$ cat src/rtl/dds_serial_pkg.sv
// dds_serial_pkg
// Shared definitions for the DDS serial programming engine: FSM state
// encoding, instruction width and the worst-case serial frame length.
// No ports; imported by dds_serial_writer.
package dds_serial_pkg;

  typedef enum logic [2:0] {
    ST_IDLE     = 3'd0,
    ST_CS_SETUP = 3'd1,
    ST_SHIFT    = 3'd2,
    ST_CS_HOLD  = 3'd3,
    ST_UPDATE   = 3'd4
  } dds_state_t;

  localparam int DDS_INSTR_BITS = 8;
  localparam int DDS_MAX_BYTES  = 8;
  localparam int DDS_MAX_BITS   = 8 * (1 + DDS_MAX_BYTES);

endpackage

$ cat src/rtl/dds_serial_writer_tick_edge_detect.sv
// tick_edge_detect
// Turns a slow divider output that is synchronous to clk into a one-clock
// strobe on each of its rising edges. The history register resets to 1 so
// that a divider sitting high out of reset does not produce a spurious tick.
// Ports:
//   clk   in  reference clock
//   rst   in  asynchronous active-high reset
//   level in  divider output
//   tick  out one-cycle strobe, high in the cycle after level rises
module tick_edge_detect (
  input  logic clk,
  input  logic rst,
  input  logic level,
  output logic tick
);

  logic prev;

  always_ff @(posedge clk or posedge rst) begin
    if (rst) prev <= 1'b1;
    else     prev <= level;
  end

  assign tick = level & ~prev;

endmodule

$ cat src/rtl/dds_serial_writer.sv
// dds_serial_writer
// Serial programming engine for the DDS chip. Accepts an instruction byte
// plus 0..MAX_BYTES data bytes, shifts them MSB first on CS/SCLK/SDIO using
// the 10 MHz divider output as a bit-rate enable, then strobes IO_UPDATE.
// Ports:
//   FiftyMHz_ref_clock in  sole clock (rising edge)
//   reset              in  asynchronous active-high reset
//   TenMHz_receiver    in  divider output; each rising edge is one tick
//   start              in  transfer request, sampled while idle
//   instr              in  instruction byte
//   data               in  payload, byte k at [8k+7:8k]
//   num_bytes          in  payload byte count, clamped to MAX_BYTES
//   busy               out transfer in progress
//   done               out one-cycle completion pulse
//   dds_cs_n           out chip select, active low
//   dds_sclk           out serial clock, DDS samples on rising edge
//   dds_sdio           out serial data
//   dds_io_update      out register-apply strobe
module dds_serial_writer
  import dds_serial_pkg::*;
#(
  parameter int MAX_BYTES        = 8,
  parameter int IO_UPDATE_CYCLES = 4
) (
  input  logic                   FiftyMHz_ref_clock,
  input  logic                   reset,
  input  logic                   TenMHz_receiver,
  input  logic                   start,
  input  logic [7:0]             instr,
  input  logic [8*MAX_BYTES-1:0] data,
  input  logic [3:0]             num_bytes,
  output logic                   busy,
  output logic                   done,
  output logic                   dds_cs_n,
  output logic                   dds_sclk,
  output logic                   dds_sdio,
  output logic                   dds_io_update
);

  localparam int         SHIFT_W = DDS_INSTR_BITS + 8 * MAX_BYTES;
  localparam logic [3:0] MAX_NB  = 4'(MAX_BYTES);
  localparam logic [3:0] UPD_LEN = 4'(IO_UPDATE_CYCLES);

  function automatic logic [3:0] sat_num_bytes(input logic [3:0] nb);
    return (nb > MAX_NB) ? MAX_NB : nb;
  endfunction

  dds_state_t          state_r, state_nxt;
  logic                busy_r, busy_nxt;
  logic                done_r, done_nxt;
  logic                cs_n_r, cs_n_nxt;
  logic                sclk_r, sclk_nxt;
  logic                sdio_r, sdio_nxt;
  logic                io_upd_r, io_upd_nxt;
  logic [6:0]          bit_cnt_r, bit_cnt_nxt;
  logic [3:0]          upd_cnt_r, upd_cnt_nxt;
  logic [6:0]          nbits_r, nbits_nxt;
  logic [SHIFT_W-1:0]  shreg_r, shreg_nxt;

  logic                tick;
  logic [3:0]          nb_sat;
  logic [6:0]          pad_bits;
  logic [6:0]          load_bits;
  logic [SHIFT_W-1:0]  load_word;

  tick_edge_detect u_tick (
    .clk   (FiftyMHz_ref_clock),
    .rst   (reset),
    .level (TenMHz_receiver),
    .tick  (tick)
  );

  // Frame load: the used payload bytes are pushed up against the
  // instruction so the whole frame is left-justified in the shift register.
  always_comb begin
    nb_sat    = sat_num_bytes(num_bytes);
    pad_bits  = {MAX_NB - nb_sat, 3'b000};
    load_word = {instr, data << pad_bits};
    load_bits = {nb_sat, 3'b000} + 7'd8;
  end

  always_comb begin
    state_nxt   = state_r;
    busy_nxt    = busy_r;
    done_nxt    = 1'b0;
    cs_n_nxt    = cs_n_r;
    sclk_nxt    = sclk_r;
    sdio_nxt    = sdio_r;
    io_upd_nxt  = io_upd_r;
    bit_cnt_nxt = bit_cnt_r;
    upd_cnt_nxt = upd_cnt_r;
    nbits_nxt   = nbits_r;
    shreg_nxt   = shreg_r;
    case (state_r)
      ST_IDLE: begin
        if (start) begin
          shreg_nxt   = load_word;
          nbits_nxt   = load_bits;
          bit_cnt_nxt = '0;
          upd_cnt_nxt = '0;
          cs_n_nxt    = 1'b0;
          busy_nxt    = 1'b1;
          state_nxt   = ST_CS_SETUP;
        end
      end
      ST_CS_SETUP: begin
        if (tick) begin
          sclk_nxt  = 1'b0;
          sdio_nxt  = shreg_r[SHIFT_W-1];
          state_nxt = ST_SHIFT;
        end
      end
      ST_SHIFT: begin
        if (tick) begin
          if (!sclk_r) begin
            sclk_nxt    = 1'b1;
            bit_cnt_nxt = bit_cnt_r + 7'd1;
          end else begin
            sclk_nxt = 1'b0;
            // The falling edge after the last rise closes the frame.
            if (bit_cnt_r == nbits_r) begin
              state_nxt = ST_CS_HOLD;
            end else begin
              shreg_nxt = shreg_r << 1;
              sdio_nxt  = shreg_r[SHIFT_W-2];
            end
          end
        end
      end
      ST_CS_HOLD: begin
        if (tick) begin
          cs_n_nxt    = 1'b1;
          upd_cnt_nxt = '0;
          state_nxt   = ST_UPDATE;
        end
      end
      ST_UPDATE: begin
        // Runs on reference clocks, not ticks.
        if (upd_cnt_r < UPD_LEN) begin
          io_upd_nxt  = 1'b1;
          upd_cnt_nxt = upd_cnt_r + 4'd1;
        end else begin
          io_upd_nxt = 1'b0;
          done_nxt   = 1'b1;
          busy_nxt   = 1'b0;
          state_nxt  = ST_IDLE;
        end
      end
      default: state_nxt = ST_IDLE;
    endcase
  end

  always_ff @(posedge FiftyMHz_ref_clock or posedge reset) begin
    if (reset) begin
      state_r   <= ST_IDLE;
      busy_r    <= 1'b0;
      done_r    <= 1'b0;
      cs_n_r    <= 1'b1;
      sclk_r    <= 1'b0;
      sdio_r    <= 1'b0;
      io_upd_r  <= 1'b0;
      bit_cnt_r <= '0;
      upd_cnt_r <= '0;
    end else begin
      state_r   <= state_nxt;
      busy_r    <= busy_nxt;
      done_r    <= done_nxt;
      cs_n_r    <= cs_n_nxt;
      sclk_r    <= sclk_nxt;
      sdio_r    <= sdio_nxt;
      io_upd_r  <= io_upd_nxt;
      bit_cnt_r <= bit_cnt_nxt;
      upd_cnt_r <= upd_cnt_nxt;
    end
  end

  // Frame payload registers carry no reset; they are always reloaded on
  // acceptance before being used.
  always_ff @(posedge FiftyMHz_ref_clock) begin
    shreg_r <= shreg_nxt;
    nbits_r <= nbits_nxt;
  end

  assign busy          = busy_r;
  assign done          = done_r;
  assign dds_cs_n      = cs_n_r;
  assign dds_sclk      = sclk_r;
  assign dds_sdio      = sdio_r;
  assign dds_io_update = io_upd_r;

endmodule

$ cat config.mk
export PLATFORM = asap7
export DESIGN_NAME = dds_serial_writer
export DESIGN_NICKNAME = d
export VERILOG_FILES = /design/src/rtl/dds_serial_pkg.sv /design/src/rtl/dds_serial_writer_tick_edge_detect.sv /design/src/rtl/dds_serial_writer.sv
export SDC_FILE = /design/constraint.sdc
export NUM_CORES = 1
export LEC_CHECK = 0
export BUFFER_PORTS_ARGS = -buffer_cell BUFx2_ASAP7_75t_R
export CAP_MARGIN = 10
export CORE_ASPECT_RATIO = 0.7
export CORE_MARGIN = 2
export CORE_UTILIZATION = 54
export CORNER = TC
export DETAILED_ROUTE_END_ITERATION = 7
export GPL_ROUTABILITY_DRIVEN = 0
export GPL_TIMING_DRIVEN = 1
export PLACE_DENSITY = 0.8
export SLEW_MARGIN = 20
export SYNTH_ARGS = -nofsm -noshare
export SYNTH_HDL_FRONTEND = slang
export SYNTH_HIERARCHICAL = 1
export SYNTH_MINIMUM_KEEP_SIZE = 0
export SYNTH_SLANG_ARGS = --single-unit
$ cat constraint.sdc
# times in ps, capacitances in fF
create_clock -name FiftyMHz_ref_clock -period 290 [get_ports FiftyMHz_ref_clock]
set_input_delay 58 -clock FiftyMHz_ref_clock [delete_from_list [all_inputs] [get_ports FiftyMHz_ref_clock]]
set_output_delay 58 -clock FiftyMHz_ref_clock [all_outputs]
set_load 5 [all_outputs]
## After elaboration in Yosys (flattened, before gate mapping)

Index checks and enable logic that the tools add are counted.

| word-level totals | value |
|---|---|
| output and inout bits | 6 |
| memory bits (writable) | 0 |
| bits in read-only memories | 0 |
| bits in latches | 0 |
| memories | 0 |
| logic and storage cells | 91 |
| register bits after elaboration | 100 |

| cells by class | value |
|---|---|
| bitwise logic cells | 2 |
| multipliers | 0 |
| magnitude comparators | 2 |
| equal/unequal tests | 15 |
| reduce and logical (&&, ||, !) cells | 15 |
| mux-type cells | 40 |
| $add $sub $neg | 4 |
| divide/modulo/power cells | 0 |
| shifts and indexed selects | 1 |

Operators by type and width:

| kind | count |
|---|---|
| $mux 72 | 4 |
| $pmux 72 s2 | 1 |
| $shl 64x7->64 | 1 |
| $mux 3 | 7 |
| $mux 7 | 3 |
| $ne 2x2->1 const B | 10 |
| $mux 4 | 4 |
| $pmux 3 s5 | 1 |
| $mux 1 | 14 |
| $pmux 7 s2 | 1 |
| $pmux 4 s3 | 1 |
| $reduce_and 5->1 | 2 |
| $reduce_and 3->1 | 3 |
| $pmux 1 s2 | 4 |
| $reduce_and 4->1 | 2 |
| $reduce_bool 2->1 | 4 |
| $add 7x1->7 const B | 1 |
| $add 7x4->7 const B | 1 |
| $eq 7x7->1 | 1 |
| $reduce_and 7->1 | 1 |
| $eq 3x2->1 const B | 2 |
| $add 4x1->4 const B | 1 |
| $gt 4x4->1 const B | 1 |
| $lt 4x3->1 const B | 1 |
| 8 further kinds | 8 |

## Longest topological paths before layout

Gate-level depths: netlist of run 1.

| depth | value |
|---|---|
| word-level depth | 6 |
| depth in mapped cells | 9 |

## Cells and area by module

Netlist of run 1, hierarchy kept.

Modules (own cells, without submodules):

| module | times used | sequential area each (um2) | area each (um2) | cells each |
|---|---|---|---|---|
| dds_serial_writer | 1 | 29.743 | 97.103 | 810 |
| tick_edge_detect | 1 | 0.379 | 0.612 | 4 |

## Least setup slack after synthesis of run 1

Ideal clock, no wire load.

| timing path | value |
|---|---|
| kind | flip-flop to flip-flop |
| from | reg sclk_r, in the netlist dds_sclk |
| to | reg bit_cnt_r[6] |
| data arrival time | 289.0 ps |
| required time | 271.2 ps |
| path slack | -17.8 ps |
| stages on the path, launching flop included | 7 |
| clock period less this slack | 307.8 ps |
| path buffers | 0 |
| library setup time | 18.8 ps |
| path through | DFFASRHQNx1 -> INVx2 -> OA31x2 -> OR5x1 -> OR4x1 -> XOR2x2 -> AND2x2 |

| on the way | value |
|---|---|
| longest elaborated chain between the ends | 2 |

Ends and longest elaborated chain:

| element | RTL line | RTL |
|---|---|---|
| start, declared | dds_serial_writer.sv:52 | `logic sclk_r, sclk_nxt;` |
| start signal, assigned | dds_serial_writer.sv:169 | `sclk_r <= sclk_nxt;` |
| $ne 2x2->1 (no source line) | - |  |
| $reduce_and 4->1 (no source line) | - |  |
| end signal, assigned | dds_serial_writer.sv:172 | `bit_cnt_r <= bit_cnt_nxt;` |
| end, declared | dds_serial_writer.sv:55 | `logic [6:0] bit_cnt_r, bit_cnt_nxt;` |

Every way passes these cells.
A chain may end at the register's enable or synchronous reset.

## Worst setup path after layout of run 1

| timing path | value |
|---|---|
| from | reg state_r[1] |
| to | reg bit_cnt_r[6] |

| on the way | value |
|---|---|
| longest elaborated chain between the ends | 3 |

Ends and longest elaborated chain:

| element | RTL line | RTL |
|---|---|---|
| start, declared | dds_serial_writer.sv:48 | `dds_state_t state_r, state_nxt;` |
| start signal, assigned | dds_serial_writer.sv:165 | `state_r <= state_nxt;` |
| $eq 3x2->1 / $logic_not 3->1 (equally long branches) | dds_serial_writer.sv:94 | `case (state_r)` |
| $ne 2x2->1 (no source line) / $reduce_bool 2->1 (equally long branches) | - |  |
| $reduce_and 4->1 (no source line) | - |  |

Several ways; a longest one is shown, not always the timed one.

==> impl_metrics.py, run 1 <==
metrics = {
    "run_status": {
        "status": "finished with violations",
        "violations": "setup timing",
    },
    "cells_and_area": {
        "layout-drive-gt1-share_pct": 41.3,
        "fillers": 937,
        "fin_cells": 1041,
        "nNetsFinal": 1034,
        "final_area_sq_um": 115,
        "syn_to_final_growth_pct": 17.2,
        "multiInputGateArea_sq_um": 58.9,
        "seq_area_sq_um": 30.1,
        "diodes": 0,
    },
    "clocking": {
        "cts_num_sinks": 97,
        "clk_pin_slew_ps": 30,
        "cts.htree.levels": 3,
        "insertion_delay_ps": 69,
        "cts_tree": "done",
        "cts-root-buf": "BUFx4",
        "clockBufferDepth": 2,
        "cts_made_buffers": 9,
    },
    "critical_path": {
        "cp_max_fo": 6,
        "crit_type": "reg2reg",
        "cp-end-kind": "register",
        "cp.arrival_ps": 358,
        "required_ps": 345,
        "worst_setup_path_start_kind": "register",
    },
    "job": {
        "drv_cap": 0,
    },
    "grt": {
        "grtUsagem4_pct": 5.10,
        "globalRoutem2Util_pct": 24.8,
        "grt_max_degree": 36,
        "top_usage_layer": "M2",
        "m3_usage_pct": 17.2,
        "grt_pass1_wl_um": 3980,
        "grt_use_total_pct": 10.0,
        "grt_pass1_vias": 7379,
        "grt_overflow": 0,
    },
    "routing": {
        "drt_iter0_drc": 331,
        "viasPerCell": 8.40,
        "firstDrtPassIters": 4,
        "wire_per_inst_um": 2.54,
        "wl_um": 2640,
        "route.detailed.drc": 0,
        "num_vias": 8745,
        "ant_nets": 0,
    },
    "place": {
        "numPlacedInstances": 1007,
        "dp_hpwl_um": 1960,
        "dpl-instance-area_sq_um": 110,
        "port-buffer-count": 85,
    },
    "timing": {
        "setup_ws_ps": -13.8,
        "max_slew_margin_pct": 64.8,
        "period_share_pct": 105,
        "fmax_ghz": 3.29,
        "setup_viol": 9,
        "whs_ps": 6.36,
        "clock-skew-final_ps": 5.12,
        "setup_tns_ps": -27.3,
        "tightestPinTransition_ps": 113,
        "period_needed_ps": 304,
        "finalHoldViolations": 0,
        "grt_setup_unrepaired": "yes",
        "slew_violations": 0,
    },
    "synthesis": {
        "synthAdderAreaFrac_pct": 0,
        "ys_types": 36,
        "syn_area_sq_um": 97.7,
        "ys_warn_count": 33,
        "synthFlopType": "DFFHQNx1",
        "ys_async_sr_fraction_pct": 21.6,
        "ys_seq_area_share_pct": 30.8,
        "synth_comb_area_leader": "compound AO/OA/AOI/OAI gates",
        "synth.avg_cell_area_sq_um": 0.120,
        "ys_ff_latch": 97,
        "synth-simple-area-share_pct": 24.2,
        "synth_cells": 814,
        "synth_xor_area_share_pct": 1.33,
        "synth_compound_area_share_pct": 34.5,
    },
    "floorplan": {
        "start_util_pct": 55.2,
        "die_w_um": 20.1,
        "die_area_sq_um": 306,
        "core.rowCount": 41,
        "die-height_um": 15.3,
        "core-area_sq_um": 177,
        "pin_count": 86,
    },
    "power": {
        "ir_worst_vdd_mv": 9.08,
        "powerDensity_mw_per_mm2": 19000,
        "totalPowerFinal_w": 0.00218,
        "leakagePower_nw": 98.1,
    },
    "hold_path": {
        "hp-class": "in2reg",
    },
}
[flip-flops by register name, summed over array words and instances, names as in the netlist]
register	flops
u_tick/prev	1
upd_cnt_r	4
shreg_r	72
dds_sclk	1
bit_cnt_r	7
dds_cs_n	1
done	1
state_r	3
dds_sdio	1
nbits_r	4
busy	1
dds_io_update	1
[worst paths after layout]
| path | startpoint | endpoint | slack [ps] | cells after the start |
|---|---|---|---|---|
| worst min-delay path | TenMHz_receiver | u_tick/prev | 6 | 2 |
| worst max register to register | state_r[1] | bit_cnt_r[6] | -14 | 6 |
| max in group asynchronous | reset | bit_cnt_r[3] | 188 | 4 |
| worst min register to register | shreg_r[1] | shreg_r[1] | 51 | 1 |
| min in group asynchronous | reset | u_tick/prev | 18 | 4 |
| worst max-delay path | state_r[1] | bit_cnt_r[6] | -14 | 6 |
[Yosys cell counts (5+ instances only)]
cell type    number  area share, %
AO221x1          24            3.6
NOR2x1           28            2.5
NAND2x1          33            3.0
OA211x2          51            6.1
BUFx6f            5           0.75
OA21x2           75            7.8
DFFASRHQNx1      21            8.1
OR2x2            29            2.6
BUFx3            14            1.3
AO32x1           29            3.5
AND3x1           80            7.2
OAI21x1          20            2.4
BUFx2            59            4.4
OR3x1            62            5.6
AOI22x1           8            1.2
AO21x1           72            6.4
INVx1            55            2.5
DFFHQNx1         76             23
XNOR2x2           5           0.82
AND2x2           22            2.0
AOI21x1          21            2.5
[per-layer routing]
layer / vias to the layer above / wire length, um
M1: 3206 / -
M2: 4538 / 953
M3: 916 / 1090
M4: 83 / 513
M5: 2 / 84
M6: 0 / 1
M7: - / 0
[cell families after synthesis]
logic type                count (synthesis)
xor gates and xnor gates                  8
AOI/OAI and AO/OA                       306
buffers and inverters                   135
DFF                                      97
and+or+nand+nor                         266
other                                     2
[what timing repair did]
action,4_1_cts,5_1_grt
resized for setup,8,7
cloned,4,2
setup buffers,5,4
hold buffers,3,0
pin swaps,3,10
endpoints found under the hold margin,2,0
endpoints found under the setup margin,41,63
[placed cells by master (no fill, tap or decap), types with 2 or more instances in the layout]
cell type	netlist	final
BUFx2	59	89
AND3x1	80	80
OA21x2	75	76
DFFHQNx1	76	76
AO21x1	72	72
BUFx3	14	63
OR3x1	62	62
INVx1	55	54
OA211x2	51	51
NAND2x1	33	33
AO32x1	29	29
BUFx6f	5	29
OR2x2	29	28
NOR2x1	28	28
AO221x1	24	24
AND2x2	22	22
AOI21x1	21	21
DFFASRHQNx1	21	21
TIEHIx1	2	21
OAI21x1	20	20
BUFx4	0	10
AOI22x1	8	8
XNOR2x2	5	5
AND4x1	4	4
AND2x4	3	4
OAI22x1	3	3
BUFx4f	1	3
INVx2	1	2
OR4x1	2	2
XOR2x2	2	2
BUFx10	0	2
[final cells by class]
| class | count | area share, % |
|---|---|---|
| multi-input cells | 582 | 51.5 |
| clock buffers | 12 | 1.39 |
| inverters | 56 | 2.16 |
| well taps | 82 | 2.09 |
| flip-flops and latches | 97 | 26.3 |
| tie cells | 21 | 0.802 |
| repair buffers | 187 | 15.0 |
| clock inverters | 4 | 0.776 |
[where the power goes]
| part | switching, W | internal [W] | leakage, nW | total, W |
|---|---|---|---|---|
| Clock | 0.000152 | 0.000114 | 2.66 | 0.000266 |
| Combinational | 0.000541 | 0.000571 | 74.8 | 0.00111 |
| Sequential | 0.000109 | 0.000691 | 20.6 | 0.000801 |
[worst max-delay path: stages (launching register included)]
cell,delay [ps]
DFFASRHQNx1,85
BUFx3,31
OA31x2,25
OR5x1,50
OR4x1,44
XOR2x2,36
AND2x2,19
[through the flow]
stage	setup slack, ps	util, %
final	-13.8	64.7
after global routing	-18.4	64.7
after CTS	-10.8	64.3
after detailed placement	-22.2	62.2
after global placement	-15.0	62.2
after floorplan	-11.9	-
Power figures use the tool's default switching activity.
==> inputs of run 2 (changes only) <==
--- a/config.mk
+++ b/config.mk
@@ -15,6 +15,7 @@
 export GPL_ROUTABILITY_DRIVEN = 0
 export GPL_TIMING_DRIVEN = 1
 export PLACE_DENSITY = 0.8
+export RECOVER_POWER = 100
 export SLEW_MARGIN = 20
 export SYNTH_ARGS = -nofsm -noshare
 export SYNTH_HDL_FRONTEND = slang
==> impl_metrics.py, run 2 (synthesized netlist as in run 1, its figures left out) <==
metrics = {
    "timing": {
        "whs_ps": 6.36,
        "fmax_ghz": 3.29,
        "setup_viol": 7,
        "finalHoldViolations": 0,
        "setup_ws_ps": -13.9,
        "tightestPinTransition_ps": 112,
        "period_share_pct": 105,
        "setup_tns_ps": -25.9,
        "slew_violations": 0,
        "clock-skew-final_ps": 5.12,
        "max_slew_margin_pct": 65.1,
        "grt_setup_unrepaired": "yes",
        "period_needed_ps": 304,
    },
    "cells_and_area": {
        "postLayoutCoreUtil_pct": 64.7,
        "fillers": 938,
        "nNetsFinal": 1034,
        "diodes": 0,
        "largest_register": "shreg_r",
        "final_cell_mix": "91 x BUFx2, 80 x AND3x1, 76 x OA21x2, 76 x DFFHQNx1, 72 x AO21x1",
        "largest_reg_flops": 72,
        "layout-drive-gt1-share_pct": 41.3,
        "reg_top3": "shreg_r x72, bit_cnt_r x7",
        "final_common_cell": "BUFx2",
        "syn_to_final_growth_pct": 17.2,
    },
    "power": {
        "sw_frac_of_total_pct": 36.8,
        "intPower_w": 0.00138,
        "power_switching_w": 0.000801,
        "ir_worst_vdd_mv": 9.08,
        "seqPwrFrac_pct": 36.8,
        "totalPowerFinal_w": 0.00218,
        "powerDensity_mw_per_mm2": 19000,
        "p_clk_share_pct": 12.2,
        "pwr-share-comb_pct": 51.0,
        "leakagePower_nw": 98.0,
    },
    "grt": {
        "grt_overflow": 0,
        "grt_pass1_wl_um": 3980,
        "grt_max_degree": 36,
        "grt_pass1_vias": 7379,
        "grt_use_total_pct": 10.0,
    },
    "routing": {
        "drt_iter0_drc": 330,
        "viasPerCell": 8.39,
        "wl_um": 2640,
        "num_vias": 8737,
        "ant_nets": 0,
        "wire_per_inst_um": 2.54,
        "route.detailed.drc": 0,
        "firstDrtPassIters": 4,
    },
    "run_status": {
        "violations": "setup timing",
        "status": "finished with violations",
    },
    "floorplan": {
        "die-height_um": 15.3,
        "pin_count": 86,
        "core.rowCount": 41,
        "start_util_pct": 55.2,
        "core-area_sq_um": 177,
        "die_area_sq_um": 306,
        "die_w_um": 20.1,
    },
    "clocking": {
        "clockBufferDepth": 2,
        "cts.htree.levels": 3,
        "cts_tree": "done",
        "insertion_delay_ps": 69,
        "cts_num_sinks": 97,
        "cts-root-buf": "BUFx4",
        "clk_pin_slew_ps": 30,
        "cts_made_buffers": 9,
    },
    "hold_path": {
        "hp-class": "in2reg",
    },
    "place": {
        "port-buffer-count": 85,
        "preCtsSetupSlack_ps": -22.2,
        "dp_hpwl_um": 1960,
    },
    "critical_path": {
        "r2r_start": "state_r[1]",
        "reg2reg_setup_slack_ps": -14,
        "r2r_end": "bit_cnt_r[6]",
        "required_ps": 345,
        "worst_setup_path_start_kind": "register",
        "cp-end-kind": "register",
        "cp-endpoint": "bit_cnt_r[6]",
        "startpoint": "state_r[1]",
        "path_cells": "BUFx3 -> OA31x2 -> OR5x1 -> OR4x1 -> XOR2x2 -> AND2x2",
        "max_stage_delay_ps": 85,
        "crit_type": "reg2reg",
        "r2r_cells": 6,
        "crit_slowest_cell": "DFFASRHQNx1",
        "cp.arrival_ps": 358,
        "cp_max_fo": 6,
    },
    "job": {
        "drv_cap": 0,
    },
}
## run 2: per-layer routing
layer  vias up  wire length, um  GRT usage (%)
M1        3206                -              -
M2        4528              952           24.8
M3         918             1090           17.2
M4          83              514           5.10
M5           2               84           2.17
M6           0                1              0
M7           -                0              0
## run 2: worst max-delay path, delay by kind of cell, from the launching register on
kind                      cells  cell delay (ps)
and+or+nand+nor               3              113
DFF                           1               85
xor gates and xnor gates      1               36
buffers and inverters         1               31
AOI/OAI and AO/OA             1               25
## run 2: what timing repair did
item                                   4_1_cts  5_1_grt
setup endpoints to repair                   41       63
endpoints found under the hold margin        2        0
cloned                                       4        2
pin swaps                                    3       10
setup buffers                                5        4
resized for setup                            8        7
hold buffers                                 3        0
## run 2: area by class of cell
type / instances / area, sq um / share of cell area (%)
Tap cell: 82 / 2.39 / 2.09
Clock buffer: 12 / 1.59 / 1.39
Inverter: 56 / 2.48 / 2.16
Clock inverter: 4 / 0.889 / 0.776
Multi-Input combinational cell: 582 / 58.9 / 51.5
Tie cell: 21 / 0.919 / 0.802
Sequential cell: 97 / 30.1 / 26.3
Timing Repair Buffer: 187 / 17.2 / 15.0
## run 2: how the worst min path moves through the flow
stage                          startpoint          end  cells past startpoint
after floorplan                     reset  u_tick/prev                      1
after global placement        shreg_r[69]  shreg_r[69]                      1
after detailed placement      shreg_r[57]  shreg_r[57]                      1
after CTS                 TenMHz_receiver  u_tick/prev                      2
after global routing      TenMHz_receiver  u_tick/prev                      2
final                     TenMHz_receiver  u_tick/prev                      2
## run 2: power by group through the flow
stage                     clock (W)  combinational, W  sequential, W
after floorplan                   0          0.000875       0.000803
after global placement            0           0.00103       0.000815
after detailed placement          0           0.00104       0.000817
after CTS                  0.000266           0.00108       0.000800
after global routing       0.000277           0.00115       0.000809
final                      0.000266           0.00111       0.000801
## run 2: through the flow
stage / instance area (sq um) / std cells
4_1_cts: 114 / 1035
6_report: 115 / 1041
5_1_grt: 115 / 1041
3_3_place_gp: 110 / 1007
3_5_place_dp: 110 / 1007
2_1_floorplan: 98.6 / 833
==> inputs of run 3 (changes only) <==
--- a/config.mk
+++ b/config.mk
@@ -5,7 +5,7 @@
 export SDC_FILE = /design/constraint.sdc
 export NUM_CORES = 1
 export LEC_CHECK = 0
-export BUFFER_PORTS_ARGS = -buffer_cell BUFx2_ASAP7_75t_R
+export BUFFER_PORTS_ARGS = -buffer_cell BUFx4_ASAP7_75t_R
 export CAP_MARGIN = 10
 export CORE_ASPECT_RATIO = 0.7
 export CORE_MARGIN = 2
@@ -14,8 +14,7 @@
 export DETAILED_ROUTE_END_ITERATION = 7
 export GPL_ROUTABILITY_DRIVEN = 0
 export GPL_TIMING_DRIVEN = 1
-export PLACE_DENSITY = 0.8
-export RECOVER_POWER = 100
+export PLACE_DENSITY = 0.78
 export SLEW_MARGIN = 20
 export SYNTH_ARGS = -nofsm -noshare
 export SYNTH_HDL_FRONTEND = slang
==> impl_metrics.py, run 3 (synthesized netlist as in run 1, its figures left out) <==
metrics = {
    "clocking": {
        "cts_tree": "done",
        "clk_pin_slew_ps": 30,
        "cts.htree.levels": 3,
        "insertion_delay_ps": 69,
        "clockBufferDepth": 2,
        "cts_num_sinks": 97,
        "cts_made_buffers": 9,
        "cts-root-buf": "BUFx4",
    },
    "timing": {
        "setup_viol": 6,
        "clock-skew-final_ps": 5.51,
        "whs_ps": 8.15,
        "period_needed_ps": 293,
        "slew_violations": 0,
        "setup_tns_ps": -7.13,
        "grt_setup_unrepaired": "yes",
        "finalHoldViolations": 0,
        "setup_ws_ps": -2.90,
        "period_share_pct": 101,
        "fmax_ghz": 3.41,
        "tightestPinTransition_ps": 119,
        "max_slew_margin_pct": 62.7,
    },
    "routing": {
        "wire_per_inst_um": 2.62,
        "firstDrtPassIters": 4,
        "viasPerCell": 8.52,
        "drt_iter0_drc": 313,
        "route.detailed.drc": 0,
        "ant_nets": 0,
        "wl_um": 2640,
        "num_vias": 8586,
    },
    "power": {
        "p_clk_share_pct": 11.7,
        "pwr-share-comb_pct": 50.9,
        "power_switching_w": 0.000780,
        "leakagePower_nw": 98.6,
        "powerDensity_mw_per_mm2": 18800,
        "seqPwrFrac_pct": 37.3,
        "intPower_w": 0.00136,
        "sw_frac_of_total_pct": 36.4,
        "ir_worst_vdd_mv": 9.55,
    },
    "run_status": {
        "violations": "setup timing",
        "status": "finished with violations",
    },
    "critical_path": {
        "max_stage_delay_ps": 63,
        "crit_slowest_cell": "DFFASRHQNx1",
        "worst_setup_path_start_kind": "register",
        "cp_max_fo": 6,
        "cp-end-kind": "register",
        "path_cells": "BUFx6f -> NAND2x1 -> OA31x2 -> OR5x1 -> OR4x1 -> XOR2x2 -> AND2x2",
        "cp.arrival_ps": 347,
        "required_ps": 344,
        "crit_type": "reg2reg",
    },
    "floorplan": {
        "pin_count": 86,
        "core-area_sq_um": 177,
        "die-height_um": 15.3,
        "core.rowCount": 41,
        "start_util_pct": 55.2,
        "die_w_um": 20.1,
        "die_area_sq_um": 306,
    },
    "place": {
        "dp_hpwl_um": 1980,
        "dpl-instance-area_sq_um": 110,
        "numPlacedInstances": 983,
        "port-buffer-count": 85,
    },
    "hold_path": {
        "hp-class": "in2async",
    },
    "cells_and_area": {
        "diodes": 0,
        "final_common_cell": "BUFx4",
        "layout-drive-gt1-share_pct": 39.5,
        "final_cell_mix": "94 x BUFx4, 80 x AND3x1, 76 x DFFHQNx1",
        "nNetsFinal": 1001,
        "syn_to_final_growth_pct": 16.5,
        "largest_reg_flops": 72,
        "final_area_sq_um": 114,
        "reg_top3": "shreg_r x72, bit_cnt_r x7",
        "fin_cells": 1008,
        "largest_register": "shreg_r",
    },
    "grt": {
        "grt_pass1_wl_um": 4010,
        "grt_overflow": 0,
        "grt_pass1_vias": 7443,
        "grt_use_total_pct": 10.1,
        "grt_max_degree": 41,
    },
    "job": {
        "drv_cap": 0,
    },
}
run 3: area by class of cell:
| type | instances | area, sq um |
|---|---|---|
| Clock buffer | 12 | 1.55 |
| Timing Repair Buffer | 156 | 16.9 |
| Sequential cell | 97 | 30.1 |
| Multi-Input combinational cell | 580 | 58.9 |
| Clock inverter | 4 | 0.598 |
| Tie cell | 21 | 0.919 |
| Fill cell | 915 | 63.1 |
| Inverter | 56 | 2.51 |
| Tap cell | 82 | 2.39 |
run 3: final timing paths:
kind	from	to	slack [ps]	depth (start not counted)
setup reg to reg	state_r[1]	bit_cnt_r[6]	-3	7
hold / removal	reset	u_tick/prev	8	3
hold reg to reg	shreg_r[65]	shreg_r[65]	51	1
max in group asynchronous	reset	state_r[2]	174	4
setup / recovery	state_r[1]	bit_cnt_r[6]	-3	7
min in group FiftyMHz_ref_clock	TenMHz_receiver	u_tick/prev	13	2
run 3: repair_timing:
action / in CTS / in global routing
hold endpoints to repair: 2 / 0
gates cloned: 0 / 1
hold buffers: 2 / 0
resized for setup: 2 / 7
setup buffers: 4 / 3
endpoints found under the setup margin: 10 / 19
pin swaps: 5 / 2
run 3: stage by stage:
stage | utilization [%] | power [W] | setup slack (ps)
floorplan | - | 0.00168 | -11.9
global placement | 62.3 | 0.00184 | -24.9
detailed placement | 62.3 | 0.00186 | -31.8
CTS | 63.9 | 0.00211 | -0.0656
global route | 64.3 | 0.00221 | -7.40
finish | 64.3 | 0.00214 | -2.90
run 3: power groups by stage:
| stage | registers (W) | clock network, W | logic (W) |
|---|---|---|---|
| after global routing | 0.000809 | 0.000265 | 0.00113 |
| final | 0.000800 | 0.000252 | 0.00109 |
| after CTS | 0.000799 | 0.000254 | 0.00106 |
| after global placement | 0.000814 | 0 | 0.00103 |
| after detailed placement | 0.000817 | 0 | 0.00104 |
| after floorplan | 0.000803 | 0 | 0.000875 |
run 3: critical path, delay by kind of cell (launching register included):
family | cells | cell delay, ps
buffers and inverters | 1 | 23
AOI/OAI and AO/OA | 1 | 27
and+or+nand+nor | 4 | 127
DFF | 1 | 63
xor gates and xnor gates | 1 | 37
run 3: metal layers:
layer | global-route usage (%) | wire (um) | vias to the layer above
M1 | - | - | 3137
M2 | 24.0 | 912 | 4476
M3 | 17.2 | 1100 | 847
M4 | 5.99 | 515 | 115
M5 | 2.46 | 98 | 11
M6 | 0 | 7 | 0
M7 | 0 | 0 | -
